This design was run with modified .lib files in place of the original ASAP7 PDK's. Gate delays, capacitances and power were changed (see the excerpt below), so these are not the results of the original ASAP7. The PDK's .lef, .gds and wire RC files are unchanged.

$ cat src/rtl/lane_id_collector_pkg.sv
// Shared PCS package for the lane ID collector.
// Holds the default lane count, the ID width, the retry timeout
// and the collector FSM state encodings.
package lane_id_collector_pkg;

  localparam int PCS_N_LANES      = 20;
  localparam int PCS_NB_ID        = $clog2(PCS_N_LANES);
  localparam int ERR_RETRY_CYCLES = 16;

  typedef enum logic [2:0] {
    WAIT_LOCK = 3'd0,
    CAPTURE   = 3'd1,
    CHECK     = 3'd2,
    LOCKED    = 3'd3,
    ERROR     = 3'd4
  } lid_state_e;

  // Physical lane 0 lives in the most significant field of an ID bus.
  function automatic int field_msb(input int lane, input int n_lanes, input int nb_id);
    return (n_lanes - lane) * nb_id - 1;
  endfunction

endpackage

$ cat src/rtl/lane_id_capture.sv
// Per-lane match counter and ID latch.
// Counts AM matches while capture is enabled, saturating at N_CAPTURE_WAIT,
// and latches the ID carried by each counted match. A match whose ID differs
// from the latched one restarts the count at 1 with the new ID.
// Ports:
//   i_clock    clock, rising edge
//   i_reset    asynchronous active-high reset
//   i_clear    synchronous counter clear (has priority over capture)
//   i_capture  qualified capture window
//   i_match    AM match pulse for this lane
//   i_id       decoded ID for this lane
//   o_id       latched ID
//   o_done     counter has reached N_CAPTURE_WAIT
module lane_id_capture
  import lane_id_collector_pkg::*;
#(
  parameter int NB_ID          = PCS_NB_ID,
  parameter int N_CAPTURE_WAIT = 4
) (
  input  logic             i_clock,
  input  logic             i_reset,
  input  logic             i_clear,
  input  logic             i_capture,
  input  logic             i_match,
  input  logic [NB_ID-1:0] i_id,
  output logic [NB_ID-1:0] o_id,
  output logic             o_done
);

  localparam int CNT_W = $clog2(N_CAPTURE_WAIT + 1);
  localparam logic [CNT_W-1:0] CNT_MAX = CNT_W'(N_CAPTURE_WAIT);

  logic [CNT_W-1:0] cnt_q, cnt_d;
  logic [NB_ID-1:0] id_q, id_d;

  always_comb begin
    cnt_d = cnt_q;
    id_d  = id_q;
    if (i_clear) begin
      cnt_d = '0;
    end else if (i_capture && i_match) begin
      if ((cnt_q != '0) && (i_id != id_q)) begin
        // ID changed under us: this match is the first of a new run.
        cnt_d = CNT_W'(1);
        id_d  = i_id;
      end else if (cnt_q != CNT_MAX) begin
        cnt_d = cnt_q + CNT_W'(1);
        id_d  = i_id;
      end
    end
  end

  always_ff @(posedge i_clock or posedge i_reset) begin
    if (i_reset) begin
      cnt_q <= '0;
      id_q  <= '0;
    end else begin
      cnt_q <= cnt_d;
      id_q  <= id_d;
    end
  end

  assign o_id   = id_q;
  assign o_done = (cnt_q == CNT_MAX);

endmodule

$ cat src/rtl/lane_id_collector.sv
// Lane ID collector: waits for AM lock on all lanes, captures a stable
// logical ID per physical lane, then checks the ID set for duplicates and
// out-of-range values before declaring the lane map valid.
//
//   state     | meaning
//   ----------+-----------------------------------------------------------
//   WAIT_LOCK | waiting for every lane to report AM lock
//   CAPTURE   | counting matches per lane until each ID is trusted
//   CHECK     | walking lanes 0..N_LANES-1, building a one-hot seen vector
//   LOCKED    | ID bus complete and clean, o_ids_valid high
//   ERROR     | duplicate/out-of-range ID, retry after a fixed timeout
//
// Ports:
//   i_clock, i_reset            clock and async active-high reset
//   i_enable, i_valid           both high qualifies a cycle; otherwise hold
//   i_am_lock, i_am_match       per-lane lock / match, MSB is lane 0
//   i_am_id                     per-lane decoded ID, lane 0 in MSB field
//   o_logical_rx_ID             latched IDs, lane 0 in MSB field
//   o_ids_valid, o_id_error     LOCKED / ERROR state indications
//   o_reset_order               one-cycle re-arm pulse for the reorder stage
module lane_id_collector
  import lane_id_collector_pkg::*;
#(
  parameter int N_LANES        = PCS_N_LANES,
  parameter int NB_ID          = $clog2(N_LANES),
  parameter int NB_ID_BUS      = N_LANES * NB_ID,
  parameter int N_CAPTURE_WAIT = 4
) (
  input  logic                 i_clock,
  input  logic                 i_reset,
  input  logic                 i_enable,
  input  logic                 i_valid,
  input  logic [N_LANES-1:0]   i_am_lock,
  input  logic [N_LANES-1:0]   i_am_match,
  input  logic [NB_ID_BUS-1:0] i_am_id,
  output logic [NB_ID_BUS-1:0] o_logical_rx_ID,
  output logic                 o_ids_valid,
  output logic                 o_id_error,
  output logic                 o_reset_order
);

  localparam int IDX_W = (N_LANES > 1) ? $clog2(N_LANES) : 1;
  localparam int TMR_W = $clog2(ERR_RETRY_CYCLES);
  localparam logic [IDX_W-1:0] IDX_LAST = IDX_W'(N_LANES - 1);

  lid_state_e           state_q, state_d;
  logic [IDX_W-1:0]     idx_q, idx_d;
  logic [N_LANES-1:0]   seen_q, seen_d;
  logic                 err_q, err_d;
  logic [TMR_W-1:0]     tmr_q, tmr_d;
  logic                 reset_order_q, reset_order_d;

  logic                 qual;
  logic                 lock_all;
  logic                 lock_lost;
  logic                 all_done;
  logic                 cnt_clr;
  logic                 cap_en;
  logic [N_LANES-1:0]   lane_done;
  logic [NB_ID-1:0]     lane_id [N_LANES];
  logic [NB_ID-1:0]     cur_id;
  logic                 id_oor;
  logic                 id_dup;
  logic                 lane_bad;

  assign qual      = i_enable & i_valid;
  assign lock_all  = &i_am_lock;
  assign lock_lost = ~lock_all;
  assign all_done  = &lane_done;

  // Counters start from zero on every capture attempt: they are wiped while
  // idle in WAIT_LOCK and whenever lock is lost elsewhere.
  assign cnt_clr = qual && ((state_q == WAIT_LOCK) || lock_lost);
  assign cap_en  = qual && (state_q == CAPTURE) && lock_all;

  for (genvar g = 0; g < N_LANES; g++) begin : g_lane
    lane_id_capture #(
      .NB_ID          (NB_ID),
      .N_CAPTURE_WAIT (N_CAPTURE_WAIT)
    ) u_capture (
      .i_clock   (i_clock),
      .i_reset   (i_reset),
      .i_clear   (cnt_clr),
      .i_capture (cap_en),
      .i_match   (i_am_match[N_LANES-1-g]),
      .i_id      (i_am_id[field_msb(g, N_LANES, NB_ID) -: NB_ID]),
      .o_id      (lane_id[g]),
      .o_done    (lane_done[g])
    );

    assign o_logical_rx_ID[field_msb(g, N_LANES, NB_ID) -: NB_ID] = lane_id[g];
  end

  assign cur_id   = lane_id[idx_q];
  assign id_oor   = (int'(cur_id) >= N_LANES);
  assign id_dup   = !id_oor && seen_q[cur_id];
  assign lane_bad = id_oor || id_dup;

  always_comb begin
    state_d       = state_q;
    idx_d         = idx_q;
    seen_d        = seen_q;
    err_d         = err_q;
    tmr_d         = tmr_q;
    reset_order_d = 1'b0;

    if (qual) begin
      if ((state_q != WAIT_LOCK) && lock_lost) begin
        state_d       = WAIT_LOCK;
        idx_d         = '0;
        seen_d        = '0;
        err_d         = 1'b0;
        reset_order_d = 1'b1;
      end else begin
        case (state_q)
          WAIT_LOCK: begin
            if (lock_all) begin
              state_d       = CAPTURE;
              reset_order_d = 1'b1;
            end
          end
          CAPTURE: begin
            if (all_done) begin
              state_d = CHECK;
              idx_d   = '0;
              seen_d  = '0;
              err_d   = 1'b0;
            end
          end
          CHECK: begin
            if (lane_bad) begin
              err_d = 1'b1;
            end else begin
              seen_d[cur_id] = 1'b1;
            end
            if (idx_q == IDX_LAST) begin
              idx_d   = '0;
              tmr_d   = TMR_W'(ERR_RETRY_CYCLES - 1);
              state_d = (err_q || lane_bad) ? ERROR : LOCKED;
            end else begin
              idx_d = idx_q + IDX_W'(1);
            end
          end
          LOCKED: begin
          end
          ERROR: begin
            if (tmr_q == '0) begin
              state_d       = WAIT_LOCK;
              reset_order_d = 1'b1;
            end else begin
              tmr_d = tmr_q - TMR_W'(1);
            end
          end
          default: begin
            state_d = WAIT_LOCK;
          end
        endcase
      end
    end
  end

  always_ff @(posedge i_clock or posedge i_reset) begin
    if (i_reset) begin
      state_q       <= WAIT_LOCK;
      idx_q         <= '0;
      seen_q        <= '0;
      err_q         <= 1'b0;
      tmr_q         <= '0;
      reset_order_q <= 1'b0;
    end else begin
      state_q       <= state_d;
      idx_q         <= idx_d;
      seen_q        <= seen_d;
      err_q         <= err_d;
      tmr_q         <= tmr_d;
      reset_order_q <= reset_order_d;
    end
  end

  assign o_ids_valid   = (state_q == LOCKED);
  assign o_id_error    = (state_q == ERROR);
  assign o_reset_order = reset_order_q;

endmodule

$ cat config.mk
export PLATFORM = asap7
export DESIGN_NAME = lane_id_collector
export DESIGN_NICKNAME = d
export VERILOG_FILES = /design/src/rtl/lane_id_collector_pkg.sv /design/src/rtl/lane_id_capture.sv /design/src/rtl/lane_id_collector.sv
export SDC_FILE = /design/constraint.sdc
export NUM_CORES = 1
export LEC_CHECK = 0
export BC_NLDM_LIB_FILES = /design/modified/asap7sc7p5t_AO_RVT_FF_nldm_211120.lib /design/modified/asap7sc7p5t_INVBUF_RVT_FF_nldm_220122.lib /design/modified/asap7sc7p5t_OA_RVT_FF_nldm_211120.lib /design/modified/asap7sc7p5t_SIMPLE_RVT_FF_nldm_211120.lib /design/modified/asap7sc7p5t_SEQ_RVT_FF_nldm_220123.lib
export CAP_MARGIN = 20
export CORE_MARGIN = 1
export CORE_UTILIZATION = 38
export CORNER = BC
export DETAILED_ROUTE_END_ITERATION = 10
export DONT_BUFFER_PORTS = 1
export GPL_TIMING_DRIVEN = 0
export HOLD_SLACK_MARGIN = 3.0
export PLACE_DENSITY = 0.62
export SETUP_SLACK_MARGIN = 10.0
export SYNTH_ARGS = -nofsm -noshare
export SYNTH_HDL_FRONTEND = slang
export SYNTH_HIERARCHICAL = 1
export SYNTH_MINIMUM_KEEP_SIZE = 0
export SYNTH_SLANG_ARGS = --single-unit
export TNS_END_PERCENT = 20
$ cat constraint.sdc
# times in ps, capacitances in fF
create_clock -name i_clock -period 720 [get_ports i_clock]
set_clock_uncertainty 20 [all_clocks]
set_input_delay 144 -clock i_clock [delete_from_list [all_inputs] [get_ports i_clock]]
set_output_delay 144 -clock i_clock [all_outputs]
set_load 3 [all_outputs]
$ cat asap7_excerpts/config.mk
# Excerpt of asap7/config.mk
# The design's config.mk overrides what is set with ?=.
export DONT_USE_CELLS          = *x1p*_ASAP7* *xp*_ASAP7*
export DONT_USE_CELLS          += SDF* ICG*
export IO_PLACER_H             ?= M4
export IO_PLACER_V             ?= M5
export PLACE_DENSITY ?= 0.60
export MIN_ROUTING_LAYER       ?= M2
export MIN_CLK_ROUTING_LAYER   ?= M4
export MAX_ROUTING_LAYER       ?= M7
$ cat asap7_excerpts/tech.lef
# Excerpt of asap7/lef/asap7_tech_1x_201209.lef
LAYER M1
  TYPE ROUTING ;
  DIRECTION VERTICAL ;
  PITCH 0.036 ;
  WIDTH 0.018 ;
END M1
LAYER M2
  TYPE ROUTING ;
  DIRECTION HORIZONTAL ;
  WIDTH 0.018 ;
  PITCH 0.045 0.036 ;
END M2
LAYER M3
  TYPE ROUTING ;
  DIRECTION VERTICAL ;
  PITCH 0.036 ;
  WIDTH 0.018 ;
END M3
LAYER M4
  TYPE ROUTING ;
  DIRECTION HORIZONTAL ;
  PITCH 0.048 ;
  WIDTH 0.024 ;
END M4
LAYER M5
  TYPE ROUTING ;
  DIRECTION VERTICAL ;
  PITCH 0.048 ;
  WIDTH 0.024 ;
END M5
LAYER M6
  TYPE ROUTING ;
  DIRECTION HORIZONTAL ;
  PITCH 0.064 ;
  WIDTH 0.032 ;
END M6
LAYER M7
  TYPE ROUTING ;
  DIRECTION VERTICAL ;
  PITCH 0.064 ;
  WIDTH 0.032 ;
  TYPE ROUTING ;
  DIRECTION VERTICAL ;
END M7
# Excerpt of asap7/lef/asap7sc7p5t_28_R_1x_220121a.lef
SITE asap7sc7p5t
  CLASS CORE ;
  SIZE 0.054 BY 0.270 ;
END asap7sc7p5t
$ cat asap7_excerpts/setRC.tcl
# Excerpt of asap7/setRC.tcl
# Resistance in kohm and capacitance in fF, per um of wire. Final timing uses extracted values instead.
set_layer_rc -layer M2 -resistance 4.62311E-02 -capacitance 1.84542E-01
set_layer_rc -layer M3 -resistance 3.63251E-02 -capacitance 1.53955E-01
set_layer_rc -layer M4 -resistance 2.03083E-02 -capacitance 1.89434E-01
set_layer_rc -layer M5 -resistance 1.93005E-02 -capacitance 1.71593E-01
set_layer_rc -layer M6 -resistance 1.18619E-02 -capacitance 1.76146E-01
set_layer_rc -layer M7 -resistance 1.25311E-02 -capacitance 1.47030E-01
set_wire_rc -signal -resistance 3.23151E-02 -capacitance 1.73323E-01
set_wire_rc -clock -resistance 5.13971E-02 -capacitance 1.44549E-01
$ cat asap7_excerpts/modified/cells.lib
/* Modified .lib (not the original ASAP7 values) */
/* Excerpt of the modified library that the flow read. It holds, for a selection of cell families,
   the type with the most total area after synthesis of run 1. It also covers part of the worst
   setup path after synthesis of run 1. Delay tables are given for some arcs of that path, cut to
   the rows and columns near its slews and loads. The other tables are samples, cut to their first
   index points. Units and nominal conditions, the same in each file, are given once. Everything
   else is left out. */
/* /design/modified/asap7sc7p5t_AO_RVT_FF_nldm_211120.lib (modified) */
library (asap7sc7p5t_AO_RVT_FF_nldm_211120) {
  delay_model : table_lookup;
  capacitive_load_unit (1,ff);
  leakage_power_unit : "1pW";
  time_unit : "1ps";
  voltage_unit : "1V";
  nom_voltage : 0.77;
  lu_table_template (delay_template_7x7_x1) {
    variable_1 : input_net_transition;
    variable_2 : total_output_net_capacitance;
  }
  power_lut_template (power_template_7x7_x1) {
    variable_1 : input_transition_time;
    variable_2 : total_output_net_capacitance;
  }
  cell (AOI22x1_ASAP7_75t_R) {
    area : 0.1458;
    leakage_power () {
      value : 112.887;
    }
    pin (Y) {
      direction : output;
      function : "(!A1 * !B1) + (!A1 * !B2) + (!A2 * !B1) + (!A2 * !B2)";
      timing () {
        related_pin : "A1";
        timing_sense : negative_unate;
        timing_type : combinational;
        cell_rise (delay_template_7x7_x1) {
          index_1 ("5, 10, 20");
          index_2 ("0.72, 1.44");
          values ( \
            "15.6383, 18.9586", \
            "18.3143, 21.6185", \
            "23.1702, 27.0238" \
          );
        }
      }
      internal_power () {
        related_pin : "B2";
        when : "(!A1 * !A2 * B1)";
        rise_power (power_template_7x7_x1) {
          index_1 ("5, 10");
          index_2 ("0.72, 1.44, 2.88");
          values ( \
            "0.372949, 0.377687, 0.382429", \
            "0.365467, 0.37034, 0.375788" \
          );
        }
      }
    }
    pin (A1) {
      direction : input;
      capacitance : 1.2109;
      rise_capacitance : 1.2109;
      fall_capacitance : 1.19374;
    }
    pin (A2) {
      direction : input;
      capacitance : 1.34831;
      rise_capacitance : 1.34831;
      fall_capacitance : 1.34788;
    }
    pin (B1) {
      direction : input;
      capacitance : 1.11422;
      rise_capacitance : 1.11348;
      fall_capacitance : 1.11422;
    }
    pin (B2) {
      direction : input;
      capacitance : 1.26105;
      rise_capacitance : 1.24629;
      fall_capacitance : 1.26105;
    }
  }
}
/* /design/modified/asap7sc7p5t_INVBUF_RVT_FF_nldm_220122.lib (modified) */
library (asap7sc7p5t_INVBUF_RVT_FF_nldm_211120) {
  lu_table_template (delay_template_7x7_x1) {
    variable_1 : input_net_transition;
    variable_2 : total_output_net_capacitance;
  }
  power_lut_template (power_template_7x7_x1) {
    variable_1 : input_transition_time;
    variable_2 : total_output_net_capacitance;
  }
  cell (BUFx6f_ASAP7_75t_R) {
    area : 0.1458;
    leakage_power () {
      value : 172.214;
    }
    pin (Y) {
      direction : output;
      function : "A";
      timing () {
        related_pin : "A";
        timing_sense : positive_unate;
        timing_type : combinational;
        cell_rise (delay_template_7x7_x1) {
          index_1 ("5, 10, 20");
          index_2 ("2.88, 5.76");
          values ( \
            "21.4648, 24.7263", \
            "24.49, 27.735", \
            "29.3576, 32.6402" \
          );
        }
      }
    }
    pin (A) {
      direction : input;
      capacitance : 1.0532;
      rise_capacitance : 1.0532;
      fall_capacitance : 1.0504;
    }
  }
  cell (INVx1_ASAP7_75t_R) {
    area : 0.04374;
    leakage_power () {
      value : 21.2005;
    }
    pin (Y) {
      direction : output;
      function : "!A";
      timing () {
        related_pin : "A";
        timing_sense : negative_unate;
        timing_type : combinational;
        cell_rise (delay_template_7x7_x1) {
          index_1 ("5, 10, 20");
          index_2 ("0.72, 1.44, 2.88");
          values ( \
            "6.94988, 9.59248, 14.7671", \
            "8.92764, 11.8428, 16.9941", \
            "11.7266, 15.5987, 21.7003" \
          );
        }
      }
      internal_power () {
        related_pin : "A";
        rise_power (power_template_7x7_x1) {
          index_1 ("5, 10, 20");
          index_2 ("0.72, 1.44, 2.88");
          values ( \
            "0.154553, 0.159175, 0.162968", \
            "0.148808, 0.15159, 0.154405", \
            "0.150815, 0.151902, 0.152808" \
          );
        }
      }
    }
    pin (A) {
      direction : input;
      capacitance : 0.594833;
      rise_capacitance : 0.5948;
      fall_capacitance : 0.594833;
    }
  }
}
/* /design/modified/asap7sc7p5t_OA_RVT_FF_nldm_211120.lib (modified) */
library (asap7sc7p5t_OA_RVT_FF_nldm_211120) {
  lu_table_template (delay_template_7x7_x1) {
    variable_1 : input_net_transition;
    variable_2 : total_output_net_capacitance;
  }
  cell (OA211x2_ASAP7_75t_R) {
    area : 0.11664;
    leakage_power () {
      value : 129.647;
    }
    pin (Y) {
      direction : output;
      function : "(A1 * B * C) + (A2 * B * C)";
      timing () {
        related_pin : "A2";
        timing_sense : positive_unate;
        timing_type : combinational;
        cell_rise (delay_template_7x7_x1) {
          index_1 ("10, 20");
          index_2 ("1.44, 2.88, 5.76");
          values ( \
            "37.8123, 43.1906, 52.1751", \
            "43.1372, 48.479, 57.4003" \
          );
        }
      }
    }
    pin (A1) {
      direction : input;
      capacitance : 0.503284;
      rise_capacitance : 0.499074;
      fall_capacitance : 0.503284;
    }
    pin (A2) {
      direction : input;
      capacitance : 0.53049;
      rise_capacitance : 0.530162;
      fall_capacitance : 0.53049;
    }
    pin (B) {
      direction : input;
      capacitance : 0.406426;
      rise_capacitance : 0.406426;
      fall_capacitance : 0.400171;
    }
    pin (C) {
      direction : input;
      capacitance : 0.415953;
      rise_capacitance : 0.415953;
      fall_capacitance : 0.408402;
    }
  }
  cell (OA21x2_ASAP7_75t_R) {
    area : 0.10206;
    pin (Y) {
      direction : output;
      function : "(A1 * B) + (A2 * B)";
      timing () {
        related_pin : "A1";
        timing_sense : positive_unate;
        timing_type : combinational;
        cell_rise (delay_template_7x7_x1) {
          index_1 ("10, 20");
          index_2 ("1.44, 2.88");
          values ( \
            "32.4386, 37.2398", \
            "37.7534, 42.5051" \
          );
        }
      }
    }
    pin (A1) {
      direction : input;
      capacitance : 0.575072;
      rise_capacitance : 0.567412;
      fall_capacitance : 0.575072;
    }
    pin (A2) {
      direction : input;
      capacitance : 0.603096;
      rise_capacitance : 0.603096;
      fall_capacitance : 0.603032;
    }
    pin (B) {
      direction : input;
      capacitance : 0.591779;
      rise_capacitance : 0.591779;
      fall_capacitance : 0.585204;
    }
  }
}
/* /design/modified/asap7sc7p5t_SIMPLE_RVT_FF_nldm_211120.lib (modified) */
library (asap7sc7p5t_SIMPLE_RVT_FF_nldm_250407) {
  lu_table_template (delay_template_7x7) {
    variable_1 : input_net_transition;
    variable_2 : total_output_net_capacitance;
  }
  cell (AND2x2_ASAP7_75t_R) {
    area : 0.08748;
    pin (Y) {
      direction : output;
      function : "(A * B)";
      timing () {
        related_pin : "A";
        timing_sense : positive_unate;
        timing_type : combinational;
        cell_rise (delay_template_7x7) {
          index_1 ("40, 80, 160, 320");
          index_2 ("1.44, 2.88, 5.76");
          values ( \
            "38.0017, 42.9122, 51.3433", \
            "44.4742, 49.5435, 58.0969", \
            "51.9432, 57.352, 66.15", \
            "58.5316, 64.6602, 74.1878" \
          );
        }
      }
    }
    pin (A) {
      direction : input;
      capacitance : 0.650356;
      rise_capacitance : 0.650356;
      fall_capacitance : 0.637371;
    }
    pin (B) {
      direction : input;
      capacitance : 0.663563;
      rise_capacitance : 0.66256;
      fall_capacitance : 0.663563;
    }
  }
  cell (AND3x1_ASAP7_75t_R) {
    area : 0.08748;
    cell_leakage_power : 79.9581;
    leakage_power () {
      value : 79.9581;
    }
    pin (Y) {
      direction : output;
      function : "(A * B * C)";
      timing () {
        related_pin : "B";
        timing_sense : positive_unate;
        timing_type : combinational;
        cell_rise (delay_template_7x7) {
          index_1 ("40, 80");
          index_2 ("0.72, 1.44");
          values ( \
            "42.5538, 47.6763", \
            "50.1041, 55.3281" \
          );
        }
      }
      timing () {
        related_pin : "C";
        timing_sense : positive_unate;
        timing_type : combinational;
        cell_rise (delay_template_7x7) {
          index_1 ("5, 10, 20, 40");
          index_2 ("11.52, 23.04, 46.08");
          values ( \
            "90.6008, 148.28, 263.423", \
            "91.8943, 149.582, 264.732", \
            "94.2455, 151.95, 267.083", \
            "98.2013, 155.89, 271.021" \
          );
        }
      }
    }
    pin (A) {
      direction : input;
      capacitance : 0.75132;
      rise_capacitance : 0.750285;
      fall_capacitance : 0.75132;
    }
    pin (B) {
      direction : input;
      capacitance : 0.704314;
      rise_capacitance : 0.704314;
      fall_capacitance : 0.691467;
    }
    pin (C) {
      direction : input;
      capacitance : 0.74223;
      rise_capacitance : 0.74223;
      fall_capacitance : 0.7285;
    }
  }
  cell (AND4x1_ASAP7_75t_R) {
    area : 0.10206;
    pin (Y) {
      direction : output;
      function : "(A * B * C * D)";
      timing () {
        related_pin : "D";
        timing_sense : positive_unate;
        timing_type : combinational;
        cell_rise (delay_template_7x7) {
          index_1 ("5, 10");
          index_2 ("0.72, 1.44");
          values ( \
            "41.1427, 46.6571", \
            "42.2828, 47.792" \
          );
        }
      }
    }
    pin (A) {
      direction : input;
      capacitance : 0.756228;
      rise_capacitance : 0.754846;
      fall_capacitance : 0.756228;
    }
    pin (B) {
      direction : input;
      capacitance : 0.705938;
      rise_capacitance : 0.705938;
      fall_capacitance : 0.693813;
    }
    pin (C) {
      direction : input;
      capacitance : 0.703928;
      rise_capacitance : 0.703928;
      fall_capacitance : 0.690727;
    }
    pin (D) {
      direction : input;
      capacitance : 0.724564;
      rise_capacitance : 0.724564;
      fall_capacitance : 0.710525;
    }
  }
  cell (AND5x1_ASAP7_75t_R) {
    area : 0.11664;
    pin (Y) {
      direction : output;
      function : "(A * B * C * D * E)";
      timing () {
        related_pin : "E";
        timing_sense : positive_unate;
        timing_type : combinational;
        cell_rise (delay_template_7x7) {
          index_1 ("10, 20");
          index_2 ("5.76, 11.52");
          values ( \
            "83.8437, 114.235", \
            "85.7768, 116.166" \
          );
        }
      }
    }
    pin (A) {
      direction : input;
      capacitance : 0.650648;
      rise_capacitance : 0.648501;
      fall_capacitance : 0.650648;
    }
    pin (B) {
      direction : input;
      capacitance : 0.599195;
      rise_capacitance : 0.599195;
      fall_capacitance : 0.587544;
    }
    pin (C) {
      direction : input;
      capacitance : 0.59757;
      rise_capacitance : 0.59757;
      fall_capacitance : 0.584881;
    }
    pin (D) {
      direction : input;
      capacitance : 0.5972;
      rise_capacitance : 0.5972;
      fall_capacitance : 0.583815;
    }
    pin (E) {
      direction : input;
      capacitance : 0.644466;
      rise_capacitance : 0.644466;
      fall_capacitance : 0.630082;
    }
  }
  cell (NAND2x1_ASAP7_75t_R) {
    area : 0.08748;
    cell_leakage_power : 59.8787;
    leakage_power () {
      value : 59.8787;
    }
    pin (Y) {
      direction : output;
      function : "(!A) + (!B)";
      timing () {
        related_pin : "A";
        timing_sense : negative_unate;
        timing_type : combinational;
        cell_rise (delay_template_7x7) {
          index_1 ("5, 10");
          index_2 ("0.72, 1.44");
          values ( \
            "10.6243, 13.3674", \
            "12.8698, 15.6292" \
          );
        }
      }
    }
    pin (A) {
      direction : input;
      capacitance : 1.1653;
      rise_capacitance : 1.1653;
      fall_capacitance : 1.12893;
    }
    pin (B) {
      direction : input;
      capacitance : 1.16699;
      rise_capacitance : 1.16526;
      fall_capacitance : 1.16699;
    }
  }
  cell (NOR2x1_ASAP7_75t_R) {
    area : 0.08748;
    cell_leakage_power : 30.7348;
    leakage_power () {
      value : 30.7348;
    }
    pin (Y) {
      direction : output;
      function : "(!A * !B)";
      timing () {
        related_pin : "A";
        timing_sense : negative_unate;
        timing_type : combinational;
        cell_rise (delay_template_7x7) {
          index_1 ("5, 10");
          index_2 ("0.72, 1.44, 2.88");
          values ( \
            "7.89409, 10.0919, 14.3906", \
            "9.31204, 11.58, 15.9002" \
          );
        }
      }
    }
    pin (A) {
      direction : input;
      capacitance : 1.08944;
      rise_capacitance : 1.05275;
      fall_capacitance : 1.08944;
    }
    pin (B) {
      direction : input;
      capacitance : 1.10419;
      rise_capacitance : 1.10419;
      fall_capacitance : 1.10223;
    }
  }
  cell (OR3x2_ASAP7_75t_R) {
    area : 0.10206;
    cell_leakage_power : 147.188;
    leakage_power () {
      value : 147.188;
    }
    pin (Y) {
      direction : output;
      function : "(A) + (B) + (C)";
      timing () {
        related_pin : "A";
        timing_sense : positive_unate;
        timing_type : combinational;
        cell_rise (delay_template_7x7) {
          index_1 ("5, 10, 20");
          index_2 ("1.44, 2.88, 5.76");
          values ( \
            "19.7866, 23.605, 30.4941", \
            "22.4128, 26.2273, 33.1321", \
            "26.6161, 30.4849, 37.4192" \
          );
        }
      }
    }
    pin (A) {
      direction : input;
      capacitance : 0.674208;
      rise_capacitance : 0.674208;
      fall_capacitance : 0.673142;
    }
    pin (B) {
      direction : input;
      capacitance : 0.631528;
      rise_capacitance : 0.619331;
      fall_capacitance : 0.631528;
    }
    pin (C) {
      direction : input;
      capacitance : 0.66271;
      rise_capacitance : 0.649279;
      fall_capacitance : 0.66271;
    }
  }
  cell (TIEHIx1_ASAP7_75t_R) {
    area : 0.04374;
    cell_leakage_power : 0.735119;
    leakage_power () {
      value : 0.735119;
    }
    pin (H) {
      direction : output;
      function : "1";
    }
  }
  cell (XOR2x2_ASAP7_75t_R) {
    area : 0.16038;
    cell_leakage_power : 165.606;
    leakage_power () {
      value : 165.606;
    }
    pin (Y) {
      direction : output;
      function : "(A * !B) + (!A * B)";
      timing () {
        related_pin : "A";
        timing_sense : non_unate;
        timing_type : combinational;
        cell_rise (delay_template_7x7) {
          index_1 ("5, 10");
          index_2 ("1.44, 2.88, 5.76");
          values ( \
            "40.3699, 44.888, 52.5792", \
            "42.9343, 47.4596, 55.1492" \
          );
        }
      }
    }
    pin (A) {
      direction : input;
      capacitance : 0.876327;
      rise_capacitance : 0.808473;
      fall_capacitance : 0.876327;
    }
    pin (B) {
      direction : input;
      capacitance : 0.951931;
      rise_capacitance : 0.951931;
      fall_capacitance : 0.946176;
    }
  }
}
/* /design/modified/asap7sc7p5t_SEQ_RVT_FF_nldm_220123.lib (modified) */
library (asap7sc7p5t_SEQ_RVT_FF_nldm_220123) {
  lu_table_template (delay_template_7x7) {
    variable_1 : input_net_transition;
    variable_2 : total_output_net_capacitance;
  }
  power_lut_template (passive_power_template_7x1) {
    variable_1 : input_transition_time;
  }
  cell (DFFASRHQNx1_ASAP7_75t_R) {
    area : 0.37908;
    leakage_power () {
      value : 244.059;
    }
    pin (QN) {
      direction : output;
      function : "IQN";
      timing () {
        related_pin : "CLK";
        timing_sense : non_unate;
        timing_type : rising_edge;
        cell_rise (delay_template_7x7) {
          index_1 ("5, 10");
          index_2 ("0.72, 1.44, 2.88");
          values ( \
            "66.1296, 72.4517, 82.8867", \
            "68.8416, 75.1818, 85.6218" \
          );
        }
      }
    }
    pin (CLK) {
      direction : input;
      capacitance : 0.467931;
      rise_capacitance : 0.467931;
      fall_capacitance : 0.467751;
      internal_power () {
        when : "(!D * !RESETN * !SETN * !QN)";
        rise_power (passive_power_template_7x1) {
          index_1 ("5, 10, 20");
          values ( \
            "0.297705, 0.293397, 0.289225" \
          );
        }
      }
    }
    pin (D) {
      direction : input;
      capacitance : 0.579789;
      rise_capacitance : 0.579789;
      fall_capacitance : 0.577075;
    }
    pin (RESETN) {
      direction : input;
      capacitance : 0.746705;
      rise_capacitance : 0.746705;
      fall_capacitance : 0.744282;
    }
    pin (SETN) {
      direction : input;
      capacitance : 1.08295;
      rise_capacitance : 1.08076;
      fall_capacitance : 1.08295;
    }
    ff (IQN,IQNN) {
      clear : "!SETN";
      clocked_on : "CLK";
      next_state : "!D";
      preset : "!RESETN";
    }
  }
}
Results with the modified .lib:
Cells and area after synthesis of run 1, for the excerpt's cell types
- cells by type (cell ; count ; total area (sq um)):
    DFFASRHQNx1 ; 194 ; 73.542
    AOI22x1 ; 122 ; 17.788
    INVx1 ; 345 ; 15.090
    OR3x2 ; 102 ; 10.410
    NAND2x1 ; 106 ; 9.273
    OA211x2 ; 76 ; 8.865
    NOR2x1 ; 88 ; 7.698
    AND3x1 ; 82 ; 7.173
    XOR2x2 ; 40 ; 6.415
    AND2x2 ; 62 ; 5.424
    OA21x2 ; 50 ; 5.103
    BUFx6f ; 28 ; 4.082
    AND4x1 ; 15 ; 1.531
    TIEHIx1 ; 21 ; 0.919
    AND5x1 ; 3 ; 0.350
    types not in the excerpt (30) ; 356 ; 47.079
    total ; 1690 ; 220.741

Worst setup path after synthesis of run 1, arc by arc
No wires, ideal clock.
- path type: input-to-reg
- input arrival: 144.0 ps
- arcs (cell ; arc ; transitions ; input slew (ps) ; fanout ; load capacitance (fF) ; cell delay (ps)):
    AND4x1 ; D -> Y ; rise -> rise ; 0.0 ; 1 ; 0.64 ; 39.4
    AND5x1 ; E -> Y ; rise -> rise ; 19.0 ; 7 ; 5.37 ; 83.5
    AND2x2 ; A -> Y ; rise -> rise ; 74.1 ; 2 ; 1.48 ; 43.7
    AND3x1 ; C -> Y ; rise -> rise ; 18.9 ; 40 ; 36.31 ; 218.0
    AND2x2 ; A -> Y ; rise -> rise ; 413.0 ; 5 ; 4.47 ; 74.4
    AND3x1 ; B -> Y ; rise -> rise ; 45.4 ; 1 ; 0.53 ; 42.2
    OA211x2 ; A2 -> Y ; rise -> rise ; 16.7 ; 1 ; 0.57 ; 38.2
    OA21x2 ; A1 -> Y ; rise -> rise ; 15.0 ; 1 ; 0.58 ; 32.2
- arrival time: 715.7 ps
- data required time: 672.9 ps
- setup slack: -42.8 ps

Results with the modified .lib:
==> results of run 1 <==
[per-stage QoR]
step | total power (uW) | util | std cells
finish | 993 | 0.422 | 2077
global route | 1030 | 0.422 | 2077
CTS | 999 | 0.422 | 2077
detailed placement | 632 | 0.410 | 2042
global placement | 631 | 0.409 | 2039
floorplan | 588 | - | 1863
[how the worst max path moves through the flow]
stage | end | startpoint
2_1_floorplan | g_lane[0].u_capture/cnt_q[2] | i_am_lock[12]
3_3_place_gp | g_lane[18].u_capture/cnt_q[2] | i_am_lock[9]
3_5_place_dp | g_lane[19].u_capture/cnt_q[2] | i_am_lock[9]
4_1_cts | seen_q[10] | g_lane[13].u_capture/cnt_q[2]
5_1_grt | seen_q[12] | g_lane[13].u_capture/cnt_q[2]
6_report | seen_q[10] | g_lane[13].u_capture/cnt_q[2]
[state kept, by name (all words and copies together) (netlist names)]
register	count
g_lane.u_capture/o_id	100
g_lane.u_capture/cnt_q	60
seen_q	20
idx_q	5
tmr_q	4
state_q	3
err_q	1
o_reset_order	1
[kinds of logic (layout without fill, tap and decap cells)]
group	after synthesis	count (layout)	share of synthesized area
xor+xnor	41	41	0.0298
other cells	21	194	0.00416
simple gates	598	598	0.276
compound gates	418	418	0.251
flops	194	194	0.333
buf+inv	418	456	0.106
[synthesized netlist by cell type, drive strengths merged (23+ instances only)]
| library cell | count | area [um^2] |
|---|---|---|
| OR3 | 130 | 12.9 |
| BUF | 72 | 8.19 |
| DFFASRHQN | 194 | 73.5 |
| NAND2 | 106 | 9.27 |
| NAND3 | 24 | 3.85 |
| XOR2 | 40 | 6.42 |
| OA21 | 50 | 5.10 |
| AND3 | 83 | 7.28 |
| AND2 | 63 | 5.57 |
| AO32 | 25 | 3.21 |
| OA211 | 76 | 8.86 |
| AOI211 | 26 | 4.55 |
| INV | 346 | 15.2 |
| AO21 | 49 | 4.30 |
| NOR2 | 88 | 7.70 |
| AND4 | 35 | 3.86 |
| AOI22 | 122 | 17.8 |
| OR2 | 40 | 3.50 |
| AND5 | 23 | 6.18 |
[layer usage]
layer | wire length [um] | GRT usage | share of wire | vias up
M4 | 644 | 0.0459 | 0.11 | 203
M1 | - | - | - | 5988
M3 | 2640 | 0.195 | 0.46 | 952
M5 | 352 | 0.0391 | 0.062 | 0
M7 | 0 | 0 | 0 | -
M6 | 0 | 0 | 0 | 0
M2 | 2050 | 0.214 | 0.36 | 9086
[report_power, final]
group,internal (uW),switching [uW]
registers,267,4.24
clock network,207,157
logic,146,212
total,620,373
[what timing repair did]
| action | in CTS | in global routing |
|---|---|---|
| endpoints found under the setup margin | 11 | 15 |
| gates resized for setup | 4 | 2 |
| pin swaps | 0 | 0 |
| hold buffers | 3 | 0 |
| hold endpoints to repair | 161 | 0 |
[layout make-up]
| cell class | instances | area share |
|---|---|---|
| Timing Repair Buffer | 6 | 0.00393 |
| Sequential cell | 194 | 0.305 |
| Buffer | 72 | 0.0340 |
| Tap cell | 176 | 0.0213 |
| Tie cell | 194 | 0.0352 |
| Clock inverter | 9 | 0.00278 |
| Multi-Input combinational cell | 1057 | 0.510 |
| Inverter | 346 | 0.0629 |
| Clock buffer | 23 | 0.0247 |
==> results_tabular.tex, run 1 <==
\begin{tabular}{lr}
\hline
Metric & Value \\
\hline
\multicolumn{2}{l}{\textbf{Final layout}} \\
\quad Post-route design area & around 240 um\^{}2 \\
\quad Area of combinational cells with multiple inputs & 123 um\^{}2 \\
\quad Commonest non-fill, non-tap cells in the layout & INVx1 (344), DFFASRHQNx1 (194), TIEHIx1 (194) \\
\quad Most common cell after layout, fill and taps aside & INVx1 \\
\quad Fill count & a little under 3,000 \\
\quad Final net count & 2,032 \\
\quad Fraction of layout cells with a size suffix above 1 & 0.315 \\
\quad Diode insertion count for antenna repair & 0 \\
\quad Storage element area & approximately 74 um\^{}2 \\
\quad Area Overhead vs Synth & 9.25\% \\
\multicolumn{2}{l}{\textbf{Job}} \\
\quad Reported max-cap violation count & 0 \\
\multicolumn{2}{l}{\textbf{STA}} \\
\quad Measured slew at the worst slew-check pin & 270 ps \\
\quad Count of final max-slew check failures & 0 \\
\quad TNS Setup & 0 ps \\
\quad Fraction of the cycle the final worst path needs & 0.962 \\
\quad Setup repair after global routing missed its margin & yes \\
\quad Min Tclk post-route & about 690 ps \\
\quad Hold violation count in the final report & 0 \\
\quad Smallest hold slack & 27.7 ps \\
\quad Worst-case headroom to the max-slew limit & 0.157 \\
\quad Worst path setup slack after routing & between 20 and 30 ps \\
\quad Maximum clock frequency & 1440 MHz \\
\quad Setup violations, final & 0 \\
\multicolumn{2}{l}{\textbf{Setup path}} \\
\quad Sort of element at the start of the critical path & register \\
\quad Source of the worst register-to-register timing path & g\_lane[13].u\_capture/cnt\_q[2] \\
\quad Largest stage delay, worst path & about 92 ps \\
\quad Max FO, Critical Path & 10 \\
\quad Cell type of the slowest stage on the worst timing path & DFFASRHQNx1 \\
\quad Data arrival at the endpoint of the critical path & 777 ps \\
\quad Crit path capture type & register \\
\quad Setup CP Type & reg2reg \\
\quad Depth of the worst register-to-register path & 11 \\
\quad Cell class contributing the biggest share of worst-path delay & simple AND/OR/NAND/NOR gates \\
\quad Crit path buffers/inverters & 3 \\
\quad R2R Setup Slk & roughly 27 ps \\
\quad Cell Chain, Critical Path & INVx1, AND3x1, AND4x2, AND5x1, AND3x1, OR4x1, AND3x2, NAND2x1, BUFx2, BUFx2, AO32x2 \\
\quad Worst Path Required & 804 ps \\
\quad Capturing point of the worst reg2reg path & seen\_q[10] \\
\quad Critical path depth in cells & 11 \\
\multicolumn{2}{l}{\textbf{Worst hold path}} \\
\quad Count of cells along the worst hold path & 2 \\
\quad Min-Delay Path Class & in2reg \\
\quad Endpoint of the worst hold-timing path & o\_reset\_order \\
\quad Critical hold path startpoint & i\_valid \\
\multicolumn{2}{l}{\textbf{Outcome}} \\
\quad Status & finished, final reports clean \\
\multicolumn{2}{l}{\textbf{Placed design}} \\
\quad Detailed placement HPWL & 4.65 mm \\
\quad Worst setup timing slack at the placement stage & 11.8 ps \\
\quad \# port buffers & 0 \\
\quad Placed Area & about 230 um\^{}2 \\
\quad Global placer's final weighted congestion & 0.598 \\
\multicolumn{2}{l}{\textbf{Floorplanning}} \\
\quad Effective utilization at floorplan & 0.387 \\
\quad Area of the die & 681 um\^{}2 \\
\quad Core region area & 571 um\^{}2 \\
\quad Count of boundary I/O pins & approximately 250 \\
\quad DIE WIDTH & 26.1 um \\
\quad Number of rows created at floorplan & 88 \\
\quad DIE HEIGHT & 26.1 um \\
\multicolumn{2}{l}{\textbf{Power and ir drop}} \\
\quad Maximum resistive drop on vdd & approximately 1900 uV \\
\quad Pwr dens & 4120 nW/um\^{}2 \\
\quad Cell leakage power & 0.155 uW \\
\multicolumn{2}{l}{\textbf{Global routing}} \\
\quad Congestion Overflow GR & 0 \\
\quad Maximum number of pins on one net before global-route repair & 35 \\
\quad First-pass GRT wire length & 8.35 mm \\
\quad Number of global-route vias before repair & between 10,000 and 15,000 \\
\quad Global Route Usage Sum & 0.100 \\
\multicolumn{2}{l}{\textbf{Synth}} \\
\quad Netlist area before placement & 221 um\^{}2 \\
\quad Most used flip-flop cell after synthesis & DFFASRHQNx1 \\
\quad Synthesized area per cell & 0.131 um\^{}2 \\
\quad Number of distinct library cells after synthesis & 45 \\
\quad Cell count after synthesis & 1,690 \\
\quad Total of flip-flops plus latches after synthesis & 194 \\
\quad Yosys synthesis warning count & 52 \\
\quad Sequential element share of the synthesized area & 0.333 \\
\quad Post-synthesis async set-or-reset flop share & 1.00 \\
\multicolumn{2}{l}{\textbf{Clocking}} \\
\quad Count of H-tree levels built during CTS & 4 \\
\quad Maximum buffer depth of the clock tree & 2 \\
\quad Clk Latency, worst-skew pair & 117 ps \\
\quad Number of buffers inserted to repair setup after CTS & 0 \\
\quad TritonCTS clock tree & built \\
\quad CTS Buf Count & 17 \\
\quad TritonCTS Sinks & 194 \\
\quad Clk root buf & BUFx8 \\
\quad Clock-pin slew of the registers on the worst-case setup and hold paths & between 20 and 25 ps \\
\multicolumn{2}{l}{\textbf{Detailed routing}} \\
\quad Detailed Route Iter0 Violations & around 370 \\
\quad Aggregate routed wire length & between 5 and 6 mm \\
\quad Post-detailed-route DRC marker count & 0 \\
\quad Number of iterations in the first detailed-routing pass & 6 \\
\quad Wire length per cell & 2.74 um \\
\quad DR vias/cell & just under 8 \\
\quad Post-detailed-route count of antenna-violating nets & 0 \\
\quad DR vias & $\sim$16,000 \\
\hline
\end{tabular}
No activity file was read; power rests on OpenSTA's default activity.
==> inputs of run 2 (changes only) <==
--- a/config.mk
+++ b/config.mk
@@ -14,6 +14,7 @@
 export DONT_BUFFER_PORTS = 1
 export GPL_TIMING_DRIVEN = 0
 export HOLD_SLACK_MARGIN = 3.0
+export MAX_ROUTING_LAYER = M5
 export PLACE_DENSITY = 0.62
 export SETUP_SLACK_MARGIN = 10.0
 export SYNTH_ARGS = -nofsm -noshare
Results with the modified .lib:
==> run 2 against run 1 <==
Wire length increased by 0.23%. Total power increased by 0.13%. Maximum frequency increased by 0.88%. Critical path depth increased by 1. Sequential power about the same. Combinational power about the same. Largest cell class unchanged.
==> results_tabular.tex, run 2 (synthesized netlist as in run 1, its figures left out) <==
\begin{tabular}{lr}
\hline
Metric & Value \\
\hline
\multicolumn{2}{l}{\textbf{Placed design}} \\
\quad Detailed placement HPWL & 4.65 mm (unchanged) \\
\quad \# port buffers & 0 (unchanged) \\
\quad Placed Area & 234 um\^{}2 (unchanged) \\
\quad Global placer's final weighted congestion & 0.668 (+12\%) \\
\multicolumn{2}{l}{\textbf{STA}} \\
\quad Count of final max-slew check failures & 0 (unchanged) \\
\quad Min Tclk post-route & 687 ps (-6.04 ps) \\
\quad Measured slew at the worst slew-check pin & 272 ps (+2.16 ps) \\
\quad Hold violation count in the final report & 0 (unchanged) \\
\quad Smallest hold slack & 27.0 ps (-0.696 ps) \\
\quad Fraction of the cycle the final worst path needs & 0.954 (-0.00839) \\
\quad Worst-case headroom to the max-slew limit & 0.150 (-0.00674) \\
\quad Setup violations, final & 0 (unchanged) \\
\quad Setup repair after global routing missed its margin & no \\
\quad Maximum clock frequency & 1460 MHz (+0.88\%) \\
\multicolumn{2}{l}{\textbf{Final layout}} \\
\quad Most common cell after layout, fill and taps aside & INVx1 \\
\quad Max FFs per register & 100 (unchanged) \\
\quad Commonest non-fill, non-tap cells in the layout & INVx1 (344), DFFASRHQNx1 (194), TIEHIx1 (194) \\
\quad Final net count & 2,032 (unchanged) \\
\quad Post-route design area & 241 um\^{}2 (about the same) \\
\quad Area Overhead vs Synth & 9.26\% (about the same) \\
\quad Diode insertion count for antenna repair & 0 (unchanged) \\
\quad Fill count & 2,901 (-0.034\%) \\
\quad Fraction of layout cells with a size suffix above 1 & 0.315 (unchanged) \\
\multicolumn{2}{l}{\textbf{Detailed routing}} \\
\quad DR vias/cell & 7.76 (-0.67\%) \\
\quad Wire length per cell & 2.74 um (+0.23\%) \\
\quad Aggregate routed wire length & 5.70 mm (+0.23\%) \\
\quad Number of iterations in the first detailed-routing pass & 5 (-1) \\
\quad Detailed Route Iter0 Violations & 379 (+2.2\%) \\
\quad Post-detailed-route DRC marker count & 0 (unchanged) \\
\quad Post-detailed-route count of antenna-violating nets & 0 (unchanged) \\
\quad DR vias & 16,100 (-0.67\%) \\
\multicolumn{2}{l}{\textbf{Setup path}} \\
\quad Setup crit start & idx\_q[0] \\
\quad Setup CP Type & reg2reg \\
\quad Crit path buffers/inverters & 4 (+1) \\
\quad Cell type of the slowest stage on the worst timing path & DFFASRHQNx1 \\
\quad Data arrival at the endpoint of the critical path & 756 ps (-21 ps) \\
\quad Most frequent cell on the critical path & BUFx6f \\
\quad Cell Chain, Critical Path & BUFx2, BUFx3, NAND2x1, OAI22x1, OR3x2, BUFx6f, AO21x1, AO32x1, AOI22x1, AND3x2, BUFx6f, AO32x2 \\
\quad Sort of element at the start of the critical path & register \\
\quad Depth of the worst register-to-register path & 12 (+1) \\
\quad Source of the worst register-to-register timing path & idx\_q[0] \\
\quad Setup crit end & seen\_q[10] \\
\quad R2R Setup Slk & 33 ps (+6 ps) \\
\quad Max FO, Critical Path & 10 (unchanged) \\
\quad Critical path depth in cells & 12 (+1) \\
\quad Crit path capture type & register \\
\quad Cell class contributing the biggest share of worst-path delay & buffers and inverters \\
\quad Capturing point of the worst reg2reg path & seen\_q[10] \\
\quad Largest stage delay, worst path & 105 ps (+13 ps) \\
\quad Worst Path Required & 789 ps (-15 ps) \\
\multicolumn{2}{l}{\textbf{Outcome}} \\
\quad Status & finished, final reports clean \\
\multicolumn{2}{l}{\textbf{Power and ir drop}} \\
\quad Total Power & 995 uW (+0.13\%) \\
\quad Maximum resistive drop on vdd & 1890 uV (-0.71\%) \\
\quad Cell leakage power & 0.155 uW (about the same) \\
\quad Pwr dens & 4120 nW/um\^{}2 (+0.12\%) \\
\multicolumn{2}{l}{\textbf{Clocking}} \\
\quad Clock-pin slew of the registers on the worst-case setup and hold paths & 21 ps (-2 ps) \\
\quad Maximum buffer depth of the clock tree & 2 (unchanged) \\
\quad TritonCTS clock tree & built \\
\quad CTS Buf Count & 17 (unchanged) \\
\quad Number of buffers inserted to repair setup after CTS & 0 (unchanged) \\
\quad Count of H-tree levels built during CTS & 4 (unchanged) \\
\quad TritonCTS Sinks & 194 (unchanged) \\
\quad Clk root buf & BUFx8 \\
\quad Clk Latency, worst-skew pair & 119 ps (+2 ps) \\
\multicolumn{2}{l}{\textbf{Floorplanning}} \\
\quad DIE WIDTH & 26.1 um (unchanged) \\
\quad Core region area & 571 um\^{}2 (unchanged) \\
\quad Area of the die & 681 um\^{}2 (unchanged) \\
\quad Count of boundary I/O pins & 247 (unchanged) \\
\quad Number of rows created at floorplan & 88 (unchanged) \\
\quad DIE HEIGHT & 26.1 um (unchanged) \\
\quad Effective utilization at floorplan & 0.387 (unchanged) \\
\multicolumn{2}{l}{\textbf{Worst hold path}} \\
\quad Critical hold path startpoint & i\_valid \\
\quad Min-Delay Path Class & in2reg \\
\multicolumn{2}{l}{\textbf{Global routing}} \\
\quad Congestion Overflow GR & 0 (unchanged) \\
\quad Number of global-route vias before repair & 14,400 (-0.19\%) \\
\quad Global Route Usage Sum & 0.131 (+0.0303) \\
\quad First-pass GRT wire length & 8.36 mm (about the same) \\
\quad Maximum number of pins on one net before global-route repair & 35 (unchanged) \\
\multicolumn{2}{l}{\textbf{Job}} \\
\quad Reported max-cap violation count & 0 (unchanged) \\
\hline
\end{tabular}
==> run 2: cell type report <==
type                       count  area [um^2]  area share
tie                          194         8.49      0.0352
clock buffer                  23         5.96      0.0247
inverter                     346         15.2      0.0629
multi-input combinational   1057          123       0.510
sequential                   194         73.5       0.305
tap                          176         5.13      0.0213
timing repair buffer           6        0.948     0.00393
clock inverter                 9        0.671     0.00278
buffer                        72         8.21      0.0340
==> run 2: timing repair <==
item | CTS | global route
endpoints found under the setup margin | 11 | 15
hold buffers | 3 | 0
hold endpoints to repair | 161 | 0
gates resized for setup | 4 | 3
cloned | 0 | 0
==> run 2: worst min-delay path by stage <==
stage | to | slack, ps | cells after the start
global placement | g_lane[4].u_capture/o_id[2] | 58 | 1
CTS | o_reset_order | 20 | 2
global route | o_reset_order | 21 | 2
detailed placement | g_lane[15].u_capture/o_id[2] | 59 | 1
finish | o_reset_order | 27 | 2
floorplan | g_lane[0].u_capture/o_id[0] | 56 | 1
==> run 2: metal layers <==
layer,part of all wire,global-route usage,wire length (um),up-vias
M2,0.36,0.214,2070,9023
M4,0.11,0.0447,622,195
M7,0,-,0,-
M3,0.47,0.197,2670,914
M5,0.058,0.0366,329,0
M6,0,-,0,0
M1,-,-,-,5988
==> run 2: per-stage QoR <==
stage	TNS, ps	std cells	util	worst slack (ps)
after CTS	0	2077	0.422	9.67
after global routing	0	2077	0.422	21.5
final	0	2077	0.422	33.4
after detailed placement	0	2042	0.410	11.7
after global placement	-1592	2039	0.409	-30.1
after floorplan	0	1863	-	48.2
==> run 2: power by group <==
group / internal [uW] / total (uW) / switching, uW
sequential: 267 / 271 / 4.23
clock: 207 / 365 / 158
combinational: 146 / 358 / 212
==> inputs of run 3 (changes only) <==
--- a/config.mk
+++ b/config.mk
@@ -19,7 +19,5 @@
 export SETUP_SLACK_MARGIN = 10.0
 export SYNTH_ARGS = -nofsm -noshare
 export SYNTH_HDL_FRONTEND = slang
-export SYNTH_HIERARCHICAL = 1
-export SYNTH_MINIMUM_KEEP_SIZE = 0
 export SYNTH_SLANG_ARGS = --single-unit
 export TNS_END_PERCENT = 20
Results with the modified .lib:
==> run 3 against run 2 <==
Via count is 9.6% lower. Global-route usage is 0.98 points higher. Worst setup slack worse by 13 ps. Critical path type unchanged. Critical endpoint is now seen_q[6].
==> results_tabular.tex, run 3 <==
\begin{tabular}{lr}
\hline
Metric & Value \\
\hline
\multicolumn{2}{l}{\textbf{Clocking}} \\
\quad Number of buffers inserted to repair setup after CTS & 0 (unchanged) \\
\quad Clock-pin slew of the registers on the worst-case setup and hold paths & 24 ps (+3 ps) \\
\quad Maximum buffer depth of the clock tree & 2 (unchanged) \\
\quad Count of H-tree levels built during CTS & 4 (unchanged) \\
\quad TritonCTS clock tree & built \\
\quad Clk root buf & BUFx8 \\
\quad TritonCTS Sinks & 194 (unchanged) \\
\quad Clk Latency, worst-skew pair & 126 ps (+7 ps) \\
\quad CTS Buf Count & 17 (unchanged) \\
\multicolumn{2}{l}{\textbf{Synth}} \\
\quad Netlist area before placement & 187 um\^{}2 (-15\%) \\
\quad Cell with the most instances after synthesis & INVx1 \\
\quad Yosys synthesis warning count & 1 (-98\%) \\
\quad Most used flip-flop cell after synthesis & DFFASRHQNx1 \\
\quad Cell count after synthesis & 1,406 (-17\%) \\
\quad Number of distinct library cells after synthesis & 44 (-2.2\%) \\
\quad Leading cell types by count after synthesis & INVx1 (223), DFFASRHQNx1 (194), NAND2x1 (170) \\
\quad Post-synthesis async set-or-reset flop share & 1.00 (unchanged) \\
\quad Largest area contributor in the netlist & DFFASRHQNx1 \\
\quad Total of flip-flops plus latches after synthesis & 194 (unchanged) \\
\quad Synthesized area per cell & 0.133 um\^{}2 (+2.0\%) \\
\quad Portion of synthesized cell area occupied by the leading cell type & 0.392 (+0.0593) \\
\quad Cells taking the most area after synthesis & DFFASRHQNx1 (39\%), OA21x2 (8.1\%), NAND2x1 (7.9\%) \\
\quad Sequential element share of the synthesized area & 0.392 (+0.0593) \\
\multicolumn{2}{l}{\textbf{Global routing}} \\
\quad M3 demand-to-capacity share in global routing & 0.208 (+0.0118) \\
\quad Global Route Usage Sum & 0.140 (+0.00979) \\
\quad M2 track utilization from global routing & 0.236 (+0.0213) \\
\quad Most Used Layer, Global Route & M2 \\
\quad First-pass GRT wire length & 7.58 mm (-9.3\%) \\
\quad Maximum number of pins on one net before global-route repair & 47 (+34\%) \\
\quad Congestion Overflow GR & 0 (unchanged) \\
\quad Number of global-route vias before repair & 12,700 (-12\%) \\
\quad M4 Resource Use GR & 0.0497 (+0.00500) \\
\multicolumn{2}{l}{\textbf{Floorplanning}} \\
\quad DIE HEIGHT & 24.2 um (-7.3\%) \\
\quad Effective utilization at floorplan & 0.387 (+0.000404) \\
\quad DIE WIDTH & 24.2 um (-7.3\%) \\
\quad Area of the die & 586 um\^{}2 (-14\%) \\
\quad Number of rows created at floorplan & 81 (-8.0\%) \\
\quad Count of boundary I/O pins & 247 (unchanged) \\
\quad Core region area & 484 um\^{}2 (-15\%) \\
\multicolumn{2}{l}{\textbf{Setup path}} \\
\quad Sort of element at the start of the critical path & register \\
\quad Setup crit start & idx\_q[0] \\
\quad Crit path buffers/inverters & 4 (unchanged) \\
\quad Data arrival at the endpoint of the critical path & 767 ps (+11 ps) \\
\quad Max FO, Critical Path & 10 (unchanged) \\
\quad Setup CP Type & reg2reg \\
\quad Largest stage delay, worst path & 87 ps (-18 ps) \\
\quad Cell type of the slowest stage on the worst timing path & DFFASRHQNx1 \\
\quad Crit path capture type & register \\
\quad Most frequent cell on the critical path & BUFx4f \\
\quad Cell class contributing the biggest share of worst-path delay & compound AO/OA/AOI/OAI gates \\
\quad Cell Chain, Critical Path & BUFx4f, INVx2, BUFx4f, OA211x2, OA21x2, OA33x2, AO32x1, AOI22x1, AND3x1, BUFx6f, AO32x2 \\
\quad Worst Path Required & 788 ps (about the same) \\
\quad Source of the worst register-to-register timing path & idx\_q[0] \\
\multicolumn{2}{l}{\textbf{Final layout}} \\
\quad Storage element area & 73.5 um\^{}2 (unchanged) \\
\quad Fill count & 2,475 (-15\%) \\
\quad Fraction of layout cells with a size suffix above 1 & 0.340 (+0.0258) \\
\quad Commonest non-fill, non-tap cells in the layout & INVx1 (222), DFFASRHQNx1 (194), TIEHIx1 (194) \\
\quad Max FFs per register & 100 (unchanged) \\
\quad Share of the core filled with cells in the final layout & 0.443 (+0.0201) \\
\quad Area Overhead vs Synth & 14.3\% \\
\quad Most common cell after layout, fill and taps aside & INVx1 \\
\quad Diode insertion count for antenna repair & 0 (unchanged) \\
\quad Final net count & 1,842 (-9.4\%) \\
\quad Area of combinational cells with multiple inputs & 97.5 um\^{}2 (-21\%) \\
\multicolumn{2}{l}{\textbf{Placed design}} \\
\quad Global placer's final weighted congestion & 0.657 (-1.7\%) \\
\quad Detailed placement HPWL & 4.03 mm (-13\%) \\
\quad \# port buffers & 0 (unchanged) \\
\quad Worst setup timing slack at the placement stage & 26.2 ps (+14.6 ps) \\
\multicolumn{2}{l}{\textbf{Power and ir drop}} \\
\quad Pwr dens & 3250 nW/um\^{}2 (-21\%) \\
\quad Maximum resistive drop on vdd & 1540 uV (-19\%) \\
\quad Cell leakage power & 0.138 uW (-11\%) \\
\multicolumn{2}{l}{\textbf{Detailed routing}} \\
\quad M4 wirelength from detailed routing & 601 um (-3.4\%) \\
\quad DR vias & 14,600 (-9.6\%) \\
\quad Post-detailed-route count of antenna-violating nets & 0 (unchanged) \\
\quad Wire length on M3 & 2.53 mm (-5.2\%) \\
\quad Aggregate routed wire length & 5.36 mm (-6.1\%) \\
\quad Detailed Route Iter0 Violations & 343 (-9.5\%) \\
\quad Post-detailed-route DRC marker count & 0 (unchanged) \\
\quad M2 routed wirelength after detailed routing & 1.99 mm (-4.0\%) \\
\quad Wire length per cell & 2.86 um (+4.2\%) \\
\quad Number of iterations in the first detailed-routing pass & 6 (+1) \\
\quad DR vias/cell & 7.79 (+0.31\%) \\
\multicolumn{2}{l}{\textbf{STA}} \\
\quad Measured slew at the worst slew-check pin & 132 ps (-140 ps) \\
\quad Maximum clock frequency & 1430 MHz (-1.8\%) \\
\quad Worst path setup slack after routing & 20.8 ps (-12.7 ps) \\
\quad Min Tclk post-route & 699 ps (+12.7 ps) \\
\quad Hold violation count in the final report & 0 (unchanged) \\
\quad Setup violations, final & 0 (unchanged) \\
\quad Setup repair after global routing missed its margin & no \\
\quad Fraction of the cycle the final worst path needs & 0.971 (+0.0176) \\
\quad Count of final max-slew check failures & 0 (unchanged) \\
\quad Worst-case headroom to the max-slew limit & 0.588 (+0.438) \\
\multicolumn{2}{l}{\textbf{Worst hold path}} \\
\quad Min-Delay Path Class & in2reg \\
\quad Critical hold path startpoint & i\_am\_id[3] \\
\multicolumn{2}{l}{\textbf{Outcome}} \\
\quad Status & finished, final reports clean \\
\multicolumn{2}{l}{\textbf{Job}} \\
\quad Reported max-cap violation count & 0 (unchanged) \\
\hline
\end{tabular}
run 3: final timing paths:
check                                                    end  slack, ps  cells past startpoint
worst max-delay path                               seen_q[6]         21                     11
worst min-delay path            g_lane[19].u_capture.o_id[3]         11                      1
worst max register to register                     seen_q[6]         21                     11
worst min register to register                      tmr_q[3]         53                      1
max in group asynchronous        g_lane[4].u_capture.o_id[3]        481                      4
min in group asynchronous                      o_reset_order         13                      2
run 3: worst reg2reg max path: stages (launching register included):
cell and delay [ps]:
DFFASRHQNx1 87, BUFx4f 53, INVx2 30, BUFx4f 57
OA211x2 77, OA21x2 49, OA33x2 68, AO32x1 51
AOI22x1 31, AND3x1 55, BUFx6f 42, AO32x2 45
run 3: cell type report:
type / count / share of cell area
Tap cell: 162 / 0.0220
Tie cell: 194 / 0.0396
Clock inverter: 11 / 0.00551
Buffer: 71 / 0.0306
Multi-Input combinational cell: 916 / 0.455
Timing Repair Buffer: 80 / 0.0318
Inverter: 224 / 0.0459
Clock buffer: 20 / 0.0263
Sequential cell: 194 / 0.343
run 3: stage by stage:
step | cells | total power [uW] | setup TNS, ps | area [um^2] | hold slack [ps]
floorplan | 1599 | 319 | 0 | 196 | 49.7
global placement | 1761 | 330 | -2587 | 201 | 52.4
detailed placement | 1765 | 325 | 0 | 202 | 53.3
CTS | 1824 | 694 | 0 | 211 | 3.01
global route | 1872 | 720 | 0 | 214 | 3.59
finish | 1872 | 697 | 0 | 214 | 11.3
run 3: metal layers:
metal / part of all wire / up-vias
M1: - / 5135
M2: 0.37 / 8272
M3: 0.47 / 986
M4: 0.11 / 181
M5: 0.043 / 0
M6: 0 / 0
M7: 0 / -
run 3: kinds of logic (layout without fill, tap and decap cells):
group / Yosys count / in the layout / synth area share
compound gates: 363 / 363 / 0.211
simple gates: 451 / 451 / 0.222
xor+xnor: 102 / 102 / 0.0873
buf+inv: 295 / 406 / 0.0871
flops: 194 / 194 / 0.392
other cells: 1 / 194 / 0.000233
run 3: repair_timing:
item	CTS	global route
gates resized for setup	0	2
hold buffers	28	48
setup endpoints to repair	0	14
hold endpoints to repair	47	48
run 3: power by group:
part	switching, uW	internal [uW]	total, uW
clock network	166	204	370
registers	0.860	246	246
logic	47.7	32.5	80.2
total	214	483	697
